`src/rtl/sdram_arb_pkg.sv`:
```
// Shared types and defaults for the two-master SDRAM bus arbiter.
package sdram_arb_pkg;

    typedef enum logic [1:0] {
        StIdle = 2'd0,
        StGnt0 = 2'd1,
        StGnt1 = 2'd2
    } arb_state_e;

    localparam int unsigned AddrWDefault = 24;
    localparam int unsigned DataWDefault = 16;
    localparam int unsigned BeW          = 2;

endpackage

```
`src/rtl/rr_pick2.sv`:
```
// Two-way round-robin picker: favours the requester that was not served last.
module rr_pick2 (
    input  logic req0_i,
    input  logic req1_i,
    input  logic last_i,   // 1: master 1 was served last
    output logic valid_o,
    output logic pick_o    // 1: master 1 wins
);

    always_comb begin
        valid_o = req0_i | req1_i;
        if (req0_i && req1_i) begin
            pick_o = ~last_i;
        end else begin
            pick_o = req1_i;
        end
    end

endmodule

```
`src/rtl/sdram_bus_arbiter.sv`:
```
// Round-robin, burst-limited arbiter sharing one SDRAM slave port between two masters.
// Optional grant watchdog enabled by defining SDRAM_ARB_TIMEOUT_EN.
module sdram_bus_arbiter
    import sdram_arb_pkg::*;
#(
    parameter int unsigned ADDR_W    = AddrWDefault,
    parameter int unsigned DATA_W    = DataWDefault,
    parameter int unsigned MAX_BURST = 8,
    parameter int unsigned TIMEOUT   = 255
) (
    input  logic              iCLK,
    input  logic              iRST,
    input  logic              iM0_Read,
    input  logic              iM0_Write,
    input  logic [ADDR_W-1:0] iM0_Addr,
    input  logic [BeW-1:0]    iM0_BE,
    input  logic [DATA_W-1:0] iM0_Data,
    output logic              oM0_ACK,
    output logic [DATA_W-1:0] oM0_Data,
    input  logic              iM1_Read,
    input  logic              iM1_Write,
    input  logic [ADDR_W-1:0] iM1_Addr,
    input  logic [BeW-1:0]    iM1_BE,
    input  logic [DATA_W-1:0] iM1_Data,
    output logic              oM1_ACK,
    output logic [DATA_W-1:0] oM1_Data,
    output logic [ADDR_W-1:0] oAddr,
    output logic              oRead,
    output logic              oWrite,
    output logic [BeW-1:0]    oBE,
    output logic [DATA_W-1:0] oData,
    input  logic              iACK,
    input  logic [DATA_W-1:0] iData,
    output logic [1:0]        oGrant,
    output logic              oTimeout
);

    if (MAX_BURST < 1 || MAX_BURST > 255) begin : g_bad_burst
        $error("MAX_BURST must be in 1..255");
    end
    if (TIMEOUT < 1 || TIMEOUT > 255) begin : g_bad_timeout
        $error("TIMEOUT must be in 1..255");
    end

    arb_state_e state_q, state_d;
    logic       last_q;
    logic [7:0] cnt_q;
    logic       req0, req1, granted, own_req, last_sel, valid, pick, enter, release_g, tmo_hit;

    assign req0    = iM0_Read | iM0_Write;
    assign req1    = iM1_Read | iM1_Write;
    assign granted = (state_q == StGnt0) || (state_q == StGnt1);
    assign own_req = (state_q == StGnt0) ? req0 : req1;

    // In a grant state the owner counts as "last served" so the other side wins on release.
    assign last_sel = (state_q == StGnt0) ? 1'b0 : (state_q == StGnt1) ? 1'b1 : last_q;

    rr_pick2 u_pick (
        .req0_i (req0),
        .req1_i (req1),
        .last_i (last_sel),
        .valid_o(valid),
        .pick_o (pick)
    );

`ifdef SDRAM_ARB_TIMEOUT_EN
    logic [7:0] wdog_q;
    logic       tmo_q;
    assign tmo_hit  = granted && own_req && !iACK && (wdog_q == 8'(TIMEOUT - 1));
    assign oTimeout = tmo_q;
`else
    assign tmo_hit  = 1'b0;
    assign oTimeout = 1'b0;
`endif

    assign release_g = granted &&
                       (!own_req || (iACK && (cnt_q == 8'(MAX_BURST - 1))) || tmo_hit);

    always_comb begin
        state_d = state_q;
        enter   = 1'b0;
        if ((state_q == StIdle || release_g) && valid) begin
            state_d = pick ? StGnt1 : StGnt0;
            enter   = 1'b1;
        end else if (release_g || !granted) begin
            state_d = StIdle;
        end
    end

    always_ff @(posedge iCLK or negedge iRST) begin
        if (!iRST) begin
            state_q <= StIdle;
            last_q  <= 1'b1;
            cnt_q   <= 8'd0;
`ifdef SDRAM_ARB_TIMEOUT_EN
            wdog_q  <= 8'd0;
            tmo_q   <= 1'b0;
`endif
        end else begin
            state_q <= state_d;
            if (enter) begin
                last_q <= pick;
            end
            if (enter || state_d == StIdle) begin
                cnt_q <= 8'd0;
            end else if (granted && iACK) begin
                cnt_q <= cnt_q + 8'd1;
            end
`ifdef SDRAM_ARB_TIMEOUT_EN
            if (enter || state_d == StIdle || iACK) begin
                wdog_q <= 8'd0;
            end else if (granted && own_req) begin
                wdog_q <= wdog_q + 8'd1;
            end
            tmo_q <= tmo_hit;
`endif
        end
    end

    always_comb begin
        oAddr    = '0;
        oRead    = 1'b0;
        oWrite   = 1'b0;
        oBE      = '0;
        oData    = '0;
        oM0_ACK  = 1'b0;
        oM1_ACK  = 1'b0;
        oM0_Data = '0;
        oM1_Data = '0;
        oGrant   = 2'b00;
        case (state_q)
            StGnt0: begin
                oAddr    = iM0_Addr;
                oRead    = iM0_Read;
                oWrite   = iM0_Write & ~iM0_Read;
                oBE      = iM0_BE;
                oData    = iM0_Data;
                oM0_ACK  = iACK;
                oM0_Data = iData;
                oM1_Data = iData;
                oGrant   = 2'b01;
            end
            StGnt1: begin
                oAddr    = iM1_Addr;
                oRead    = iM1_Read;
                oWrite   = iM1_Write & ~iM1_Read;
                oBE      = iM1_BE;
                oData    = iM1_Data;
                oM1_ACK  = iACK;
                oM0_Data = iData;
                oM1_Data = iData;
                oGrant   = 2'b10;
            end
            default: ;
        endcase
    end

endmodule

```
`config.mk`:
```
export PLATFORM = ihp-sg13g2
export DESIGN_NAME = sdram_bus_arbiter
export DESIGN_NICKNAME = d
export VERILOG_FILES = /design/src/rtl/sdram_arb_pkg.sv /design/src/rtl/rr_pick2.sv /design/src/rtl/sdram_bus_arbiter.sv
export SDC_FILE = /design/constraint.sdc
export NUM_CORES = 1
export LEC_CHECK = 0
export BUFFER_PORTS_ARGS = -buffer_cell sg13g2_buf_2
export CORE_AREA = 22 22 102 105
export DETAILED_ROUTE_END_ITERATION = 16
export DIE_AREA = 0 0 124 127
export PLACE_DENSITY = 0.88
export SYNTH_ARGS = -nofsm -noshare
export SYNTH_HDL_FRONTEND = slang
export SYNTH_SLANG_ARGS = --single-unit
export TNS_END_PERCENT = 20
```
`constraint.sdc`:
```
create_clock -name iCLK -period 2.5 [get_ports iCLK]
set_input_delay 0.625 -clock iCLK [delete_from_list [all_inputs] [get_ports iCLK]]
set_output_delay 0.625 -clock iCLK [all_outputs]
set_load 0.02 [all_outputs]
```
==> run metrics, run 1 <==
status=complete, no violations; Min-Delay Endpoint=cnt_q[2]$_DFFE_PN0P_; Worst EP arrival=between 1000 and 1500 ps; Clock Latency Late Sink=approximately 170 ps; Combinational Power Share=between 70 and 80%; DIE HEIGHT=between 100 and 150 µm; slew of the pin with the lowest slew margin=between 200 and 250 ps; drt pass-1 iters=4; Final min period=1905 ps; skew final=between 1.5 and 2 ps; FILL cells=between 300 and 400; max_cap viols=0; FP Rows=21; Setup crit start kind=register; Worst Min Path Start=cnt_q[2]$_DFFE_PN0P_; final HPWL from detailed placement=around 9700 µm; multi-input combinational cell area=~0.0013 mm²; FF+latch count, synth=11; Seq pwr share=about 18%; commonest cells in the netlist=a22oi_1, inv_1, and2_1, buf_1; core area=around 0.0063 mm²; Mean Syn Cell Area=11.31 µm²; Clock Pin Slew Worst Setup and Hold Paths=50 ps; FF-to-FF Start=cnt_q[0]$_DFFE_PN0P_; initial antenna violation count=0; top-area cell type share of the netlist area=between 20 and 25%; Clock Power Share=under 10%; total power=~1700 µW; aggregate global-route resource usage=a little under a tenth; RSZ-0062 raised after global routing=false; # IOs=around 190; Cells after Synth=about 210; final worst path period share=between 70% and 80%; fmax=525.0 MHz; Vias/cell=roughly 5.2; Power Internal=~860 µW; worst relative slew slack=between 90% and 100%; CP required=about 1900 ps; grt ovf=0; WL final=roughly 11000 µm; routed length per instance=roughly 28 µm; slowest stage delay, CP=between 200 and 300 ps; YS warnings=1; synthesized area=about 0.0024 mm²; DR DRC count=0; Die X=124 µm; post-synth top area cell=dfrbpq_1; setup_tns=0 ps; # diodes=0; RR Endpoint=cnt_q[4]$_DFFE_PN0P_; Post-DRT Antenna Nets=0; area grow syn2layout=64.80%; Hold-fix buffers, CTS=0; switching power=around 880 µW; leak pwr=around 0.17 µW; 1st-iter DRT viols=~110; CP Cell Sequence=nor2b_1 > buf_1 > buf_1 > a22oi_1 > inv_1 > buf_2; Root Driver=buf_4; VDD IR-drop max=7.151 mV; Final Setup Violations=0; Crit-path slowest cell=nor2b_1; crit path max fanout=8; Tightest Hold Check Type=register to register; well-tap cell count=0; TritonCTS clock tree=done; Worst setup EP type=output pin; Sw Share=between 50% and 60%; register area=around 540 µm²; pwr/cell area=around 440 mW/mm²; prevailing post-synth register cell=dfrbpq_1; share of layout cells above drive strength 1=between 40% and 50%; total CTS buffers=3; depth of the CTS H-tree=1; die area=roughly 0.016 mm²; initial core utilization=between 30% and 40%; post-CTS sizing=0; syn nets=between 300 and 400; max-slew violation count=0; post-CTS setup repair buffer count=0; max-fanout violation count=0; clock buffer depth=2; FF-to-FF setup slack=around 1400 ps; largest net degree at the start of global routing=9; nets=between 400 and 500; via count=2021; WHS Path Cells=2; sequential area share after synthesis=roughly 22%; critical path's most frequent cell=buf_1; first-pass GRT wire length=between 15000 and 20000 µm; Setup Crit Path Kind=register to output pin; post-synth cell types=29; final hold viol count=0; clk sinks=11; largest cells by area after synthesis=dfrbpq_1, a22oi_1, inv_1; gpl congestion=0.6599; r2r worst-path depth=4; port bufs=between 150 and 200; vias in the first global route=around 1.9k
==> registers in the layout, indices dropped and copies added (netlist names) <==
register / cells
cnt_q: 8
last_q: 1
state_q: 2
==> placed cells by master (no fill, tap or decap), types with 3 or more instances in the layout <==
| cell type | n |
|---|---|
| buf_4 | 3 |
| nand2_1 | 5 |
| nand4_1 | 3 |
| nor2_1 | 11 |
| a22oi_1 | 44 |
| nand3b_1 | 4 |
| and2_1 | 21 |
| a21o_1 | 4 |
| inv_1 | 45 |
| o21ai_1 | 3 |
| dfrbpq_1 | 11 |
| buf_1 | 19 |
| buf_2 | 186 |
| or2_1 | 4 |
| xor2_1 | 6 |
| a221oi_1 | 3 |
==> metrics by stage <==
stage          area [µm²]  util, %  hold slack, ps  setup slack (ps)  cells
6_report             3950    62.45           359.4             595.3    388
5_1_grt              3950    62.45           370.6             500.2    388
4_1_cts              3950    62.45           350.3             598.6    388
3_5_place_dp         3901    61.68           331.8             799.7    384
3_3_place_gp         3901    61.68           332.5             895.4    384
2_1_floorplan        2397        -           315.8             952.9    212
==> critical path, delay by kind of cell (launching register included) <==
kind / cells / cell delay, ps
buffers and inverters: 4 / 530
and+or+nand+nor: 1 / 250
DFF: 1 / 210
AOI/OAI and AO/OA: 1 / 100
==> power by group through the flow <==
stage,clock network [µW],logic [µW],registers [µW]
2_1_floorplan,0,893,302
4_1_cts,86.6,1350,307
5_1_grt,93.5,1450,310
6_report,87.5,1340,308
3_5_place_dp,0,1340,312
3_3_place_gp,0,1310,308
==> kinds of logic after synthesis <==
kind of cell | share of synthesized area, %
compound gates | 25.38
xor+xnor | 4.848
buf+inv | 23.41
flops | 22.50
other cells | 0.3030
simple gates | 23.56
==> cell type report <==
| type | instances | share of cell area [%] |
|---|---|---|
| Clock buffer | 3 | 1.102 |
| Inverter | 44 | 6.063 |
| Multi-Input combinational cell | 123 | 32.66 |
| Clock inverter | 1 | 0.1378 |
| Sequential cell | 11 | 13.64 |
| Timing Repair Buffer | 205 | 46.21 |
| Tie cell | 1 | 0.1837 |
==> worst max path at each step <==
stage                               startpoint            to  slack (ps)
after floorplan           state_q[0]$_DFF_PN0_  oM1_Data[10]         950
after global placement                iM0_Read        oWrite         900
after detailed placement  state_q[1]$_DFF_PN0_      oData[2]         800
after CTS                 state_q[1]$_DFF_PN0_      oData[2]         600
after global routing      state_q[1]$_DFF_PN0_      oData[2]         500
final                     state_q[1]$_DFF_PN0_      oData[2]         600
==> routing by layer <==
layer	wire length (µm)	part of all wire [%]	GRT usage, %
Metal5	9	0.083	0
Metal3	5000	46	14.31
Metal4	394	3.6	0
Metal2	5442	50	22.88
No activity file was read; power rests on OpenSTA's default activity.
==> run 2, diff against run 1 <==
--- a/config.mk
+++ b/config.mk
@@ -6,10 +6,10 @@
 export NUM_CORES = 1
 export LEC_CHECK = 0
 export BUFFER_PORTS_ARGS = -buffer_cell sg13g2_buf_2
-export CORE_AREA = 22 22 102 105
+export CORE_AREA = 22 22 105 108
 export DETAILED_ROUTE_END_ITERATION = 16
-export DIE_AREA = 0 0 124 127
-export PLACE_DENSITY = 0.88
+export DIE_AREA = 0 0 127 130
+export PLACE_DENSITY = 0.82
 export SYNTH_ARGS = -nofsm -noshare
 export SYNTH_HDL_FRONTEND = slang
 export SYNTH_SLANG_ARGS = --single-unit
==> constraint.sdc (replaced) <==
create_clock -name iCLK -period 1.91 [get_ports iCLK]
set_input_delay 0.4775 -clock iCLK [delete_from_list [all_inputs] [get_ports iCLK]]
set_output_delay 0.4775 -clock iCLK [all_outputs]
set_load 0.02 [all_outputs]
==> run metrics, run 2 (synthesis gave the netlist of run 1 again) <==
Setup Crit Path Kind=register to output pin; Clock Latency Late Sink=170 ps (about the same); gpl congestion=0.6631 (+0.48%); Cell Count, Final, Fillers Out=393 (+1.3%); drt pass-1 iters=4 (unchanged); DIE HEIGHT=130 µm (+2.4%); fmax=623.8 MHz; pre-CTS setup slack=472.1 ps (-327.6 ps); Worst setup EP type=output pin; via count=1975 (-2.3%); slew of the pin with the lowest slew margin=231.5 ps (-12.20 ps); total CTS buffers=3 (unchanged); Tightest Hold Check Type=register to register; total power=2284 µW (+31%); nets=501 (+1.0%); Setup crit start kind=register; Vias/cell=5.025 (-3.5%); Hold-fix buffers, CTS=0 (unchanged); # IOs=188 (unchanged); largest registers=cnt_q x8, state_q x2, last_q x1; status=complete, no violations; crit path max fanout=8 (unchanged); DR DRC count=0 (unchanged); leak pwr=0.2046 µW (+17%); depth of the CTS H-tree=1 (unchanged); setup_tns=0 ps (unchanged); Clock Pin Slew Worst Setup and Hold Paths=40 ps (about the same); clock buffer depth=2 (unchanged); max-slew violation count=0 (unchanged); worst relative slew slack=90.77% (+0.49 points); die area=0.01651 mm² (+4.8%); Post-DRT Antenna Nets=0 (unchanged); port bufs=186 (unchanged); final HPWL from detailed placement=9403 µm (-3.1%); max reg flops=8 (unchanged); TritonCTS clock tree=done; vias in the first global route=1976 (+3.6%); FP Rows=22 (+4.8%); VDD IR-drop max=9.633 mV (+35%); initial antenna violation count=0 (unchanged); Worst EP arrival=1130 ps (-150 ps); skew final=3.246 ps (+1.386 ps); Final min period=about 1600 ps; hold_ws=347.7 ps (-11.75 ps); largest net degree at the start of global routing=9 (unchanged); WL final=10390 µm (-4.2%); leading cell types in the layout, fill and taps excluded=buf_2, inv_1, a22oi_1; clk sinks=11 (unchanged); core area=0.006866 mm² (+8.5%); grt ovf=0 (unchanged); area grow syn2layout=66.62%; 1st-iter DRT viols=66 (-41%); Biggest register=cnt_q; CP required=1430 ps (-450 ps); max_cap viols=0 (unchanged); # diodes=0 (unchanged); max-fanout violation count=0 (unchanged); FF-to-FF setup slack=810 ps (-570 ps); aggregate global-route resource usage=8.172% (-0.83 points); pwr/cell area=571.8 mW/mm² (+30%); Die X=127 µm (+2.4%); Final WS setup=307.0 ps (-288.3 ps); routed length per instance=26.43 µm (-5.4%); Final Setup Violations=0 (unchanged); commonest non-fill, non-tap cell in the layout=buf_2; post-CTS sizing=0 (unchanged); initial core utilization=34.91% (-3.0 points); well-tap cell count=0 (unchanged); final hold viol count=0 (unchanged); share of layout cells above drive strength 1=49.87% (+0.39 points); post-CTS setup repair buffer count=0 (unchanged); FILL cells=417 (+15%); Root Driver=buf_4; Placed Cells=389 (+1.3%); RSZ-0062 raised after global routing=false; final worst path period share=approximately 84%; first-pass GRT wire length=14720 µm (-2.7%)
==> run 2: per-stage QoR <==
step | utilization, % | cell area, µm²
after detailed placement | 57.45 | 3945
after CTS | 58.17 | 3993
after floorplan | - | 2397
after global routing | 58.17 | 3993
after global placement | 57.45 | 3945
final | 58.17 | 3993
==> run 2: report_power, final <==
group / switching, µW / total, µW / internal, µW
combinational: 1060 / 1770 / 713
sequential: 29.8 / 402 / 372
clock: 50.0 / 109 / 59.3
total: 1140 / 2280 / 1140
==> run 2: final cells by class <==
type | instances | area (µm²) | area share, %
clock buffer | 3 | 43.55 | 1.090
clock inverter | 1 | 5.443 | 0.1363
inverter | 44 | 239.5 | 5.997
multi-input combinational | 123 | 1290 | 32.30
sequential | 11 | 538.9 | 13.49
tie | 1 | 7.258 | 0.1817
timing repair buffer | 210 | 1869 | 46.80
==> run 2: path summary, 6_finish.rpt <==
kind,start,endpoint,cells after the start
min,cnt_q[2]$_DFFE_PN0P_,cnt_q[2]$_DFFE_PN0P_,2
max reg2reg,cnt_q[0]$_DFFE_PN0P_,cnt_q[1]$_DFFE_PN0P_,4
min in group asynchronous,iRST,cnt_q[2]$_DFFE_PN0P_,1
max in group asynchronous,iRST,state_q[1]$_DFF_PN0_,2
max,state_q[0]$_DFF_PN0_,oAddr[6],6
min reg2reg,cnt_q[2]$_DFFE_PN0P_,cnt_q[2]$_DFFE_PN0P_,2
==> run 2: worst max-delay path, stage by stage (launching register included) <==
cell      delay [ps]
dfrbpq_1         200
nor2b_2          180
buf_1            180
buf_1            160
a22oi_1          110
inv_1             40
buf_2            100
==> run 2: routing by layer <==
layer	global-route usage, %	routed length, µm	part of all wire [%]
Metal4	0	201	1.9
Metal3	13.14	4697	45
Metal2	20.30	5489	53
Metal5	0	0	0
==> run 3, diff against run 2 <==
--- a/config.mk
+++ b/config.mk
@@ -6,10 +6,10 @@
 export NUM_CORES = 1
 export LEC_CHECK = 0
 export BUFFER_PORTS_ARGS = -buffer_cell sg13g2_buf_2
-export CORE_AREA = 22 22 105 108
+export CORE_AREA = 22 22 110 113
 export DETAILED_ROUTE_END_ITERATION = 16
-export DIE_AREA = 0 0 127 130
-export PLACE_DENSITY = 0.82
+export DIE_AREA = 0 0 132 135
+export PLACE_DENSITY = 0.77
 export SYNTH_ARGS = -nofsm -noshare
 export SYNTH_HDL_FRONTEND = slang
 export SYNTH_SLANG_ARGS = --single-unit
==> constraint.sdc (replaced) <==
create_clock -name iCLK -period 1.44 [get_ports iCLK]
set_input_delay 0.36 -clock iCLK [delete_from_list [all_inputs] [get_ports iCLK]]
set_output_delay 0.36 -clock iCLK [all_outputs]
set_load 0.02 [all_outputs]
==> run metrics, run 3 (synthesis gave the netlist of run 1 again) <==
status=complete, no violations; Worst EP arrival=1020 ps (-110 ps); nets=503 (+0.40%); clk sinks=11 (unchanged); # diodes=0 (unchanged); RSZ-0062 raised after global routing=true; first-pass GRT wire length=14910 µm (+1.3%); aggregate global-route resource usage=7.837% (-0.34 points); grt ovf=0 (unchanged); WL final=10740 µm (+3.4%); Post-DRT Antenna Nets=0 (unchanged); Setup Crit Path Kind=register to output pin; Worst Min Path Start=cnt_q[7]$_DFFE_PN0P_; DIE HEIGHT=135 µm (+3.8%); largest net degree at the start of global routing=9 (unchanged); setup_tns=0 ps (unchanged); FF-to-FF setup slack=380 ps (-430 ps); FILL cells=462 (+11%); CP Cell Sequence=nor2b_2 > buf_2 > buf_2 > a22oi_1 > inv_1 > buf_2; worst relative slew slack=90.68% (-0.093 points); CP required=1080 ps (-350 ps); FF-to-FF Start=cnt_q[3]$_DFFE_PN0P_; Setup crit start kind=register; drt pass-1 iters=4 (unchanged); RR Endpoint=cnt_q[5]$_DFFE_PN0P_; via count=1940 (-1.8%); slew of the pin with the lowest slew margin=233.8 ps (+2.332 ps); # IOs=188 (unchanged); commonest non-fill, non-tap cell in the layout=buf_2; Final min period=between 1000 and 1500 ps; share of layout cells above drive strength 1=53.92% (+4.1 points); critical path's most frequent cell=buf_2; FP Rows=23 (+4.5%); Biggest register=cnt_q; initial core utilization=31.39% (-3.5 points); vias in the first global route=1905 (-3.6%); final HPWL from detailed placement=9755 µm (+3.7%); depth of the CTS H-tree=1 (unchanged); DR DRC count=0 (unchanged); port bufs=186 (unchanged); fmax=around 730 MHz; largest registers=cnt_q x8, state_q x2, last_q x1; Root Driver=buf_4; die area=0.01782 mm² (+7.9%); max-fanout violation count=0 (unchanged); pwr/cell area=775.7 mW/mm² (+36%); slowest stage delay, CP=210 ps (about the same); max_cap viols=0 (unchanged); TritonCTS clock tree=done; core area=0.007637 mm² (+11%); skew final=8.484 ps (+5.238 ps); max layer used=Metal4; area grow syn2layout=69.64%; 1st-iter DRT viols=126 (+91%); Final Setup Violations=0 (unchanged); max-slew violation count=0 (unchanged); Tightest Hold Check Type=register to register; total CTS buffers=3 (unchanged); Worst setup EP type=output pin; well-tap cell count=0 (unchanged); final worst path period share=a little over nine tenths; VDD IR-drop max=16.88 mV (+75%); routed length per instance=27.18 µm (+2.8%); crit path max fanout=8 (unchanged); Metal3 routed WL=4588 µm (-2.3%); CP endpoint=oBE[0]; Metal2 WL=5884 µm (+7.2%); leading cell types in the layout, fill and taps excluded=buf_2, inv_1, a22oi_1; Setup crit start=state_q[1]$_DFF_PN0_; max reg flops=8 (unchanged); initial antenna violation count=0 (unchanged); r2r worst-path depth=4 (unchanged); leak pwr=0.2533 µW (+24%); clock buffer depth=2 (unchanged); gpl congestion=0.6626 (about the same); Routed Metal4 length=266 µm (+32%); Crit-path slowest cell=dfrbpq_1; Die X=132 µm (+3.9%); Vias/cell=4.911 (-2.3%); Clock Latency Late Sink=170 ps (about the same); pre-CTS setup slack=120.2 ps (-351.9 ps); Final WS setup=64.91 ps (-242.1 ps); final hold viol count=0 (unchanged); Clock Pin Slew Worst Setup and Hold Paths=50 ps (about the same)
## run 3: per-stage QoR
step | instances | cell area, µm² | util [%] | total power [µW] | hold WS, ps
after floorplan | 212 | 2397 | - | 2075 | 315.8
after global placement | 388 | 3968 | 51.96 | 2910 | 335.3
after detailed placement | 388 | 3968 | 51.96 | 2955 | 338.8
after CTS | 393 | 4032 | 52.79 | 3132 | 351.8
after global routing | 395 | 4066 | 53.24 | 3359 | 379.1
final | 395 | 4066 | 53.24 | 3154 | 350.1
## run 3: report_power, final
| group | internal [µW] | switching, µW |
|---|---|---|
| clock network | 78.9 | 73.0 |
| registers | 493 | 39.6 |
| logic | 1040 | 1430 |
| total | 1620 | 1540 |
## run 3: how the worst min path moves through the flow
stage / depth (start not counted) / endpoint
finish: 2 / cnt_q[7]$_DFFE_PN0P_
CTS: 2 / cnt_q[7]$_DFFE_PN0P_
global placement: 2 / cnt_q[7]$_DFFE_PN0P_
detailed placement: 2 / cnt_q[7]$_DFFE_PN0P_
global route: 2 / cnt_q[7]$_DFFE_PN0P_
floorplan: 2 / cnt_q[7]$_DFFE_PN0P_
## run 3: final cells by class
type | count | area, µm² | area share, %
repair buffers | 212 | 1936 | 47.61
multi-input cells | 123 | 1295 | 31.86
flip-flops and latches | 11 | 538.9 | 13.25
inverters | 44 | 239.5 | 5.890
clock buffers | 3 | 43.55 | 1.071
tie cells | 1 | 7.258 | 0.1785
clock inverters | 1 | 5.443 | 0.1339
## run 3: what timing repair did
| item | CTS | global route |
|---|---|---|
| setup buffers | 1 | 2 |
| hold buffers | 0 | 0 |
| setup endpoints to repair | 39 | 62 |
| gates resized for setup | 3 | 7 |
## run 3: layer usage
metal | vias to the layer above | global-route usage [%]
Metal3 | 42 | 11.85
Metal1 | 1064 | -
Metal4 | 0 | 0
Metal2 | 834 | 20.72
Metal5 | - | 0
## run 3: worst max-delay path, delay by kind of cell, from the launching register on
family	cells	cell delay (ps)
AOI/OAI and AO/OA	1	80
DFF	1	210
and+or+nand+nor	1	150
buffers and inverters	4	400
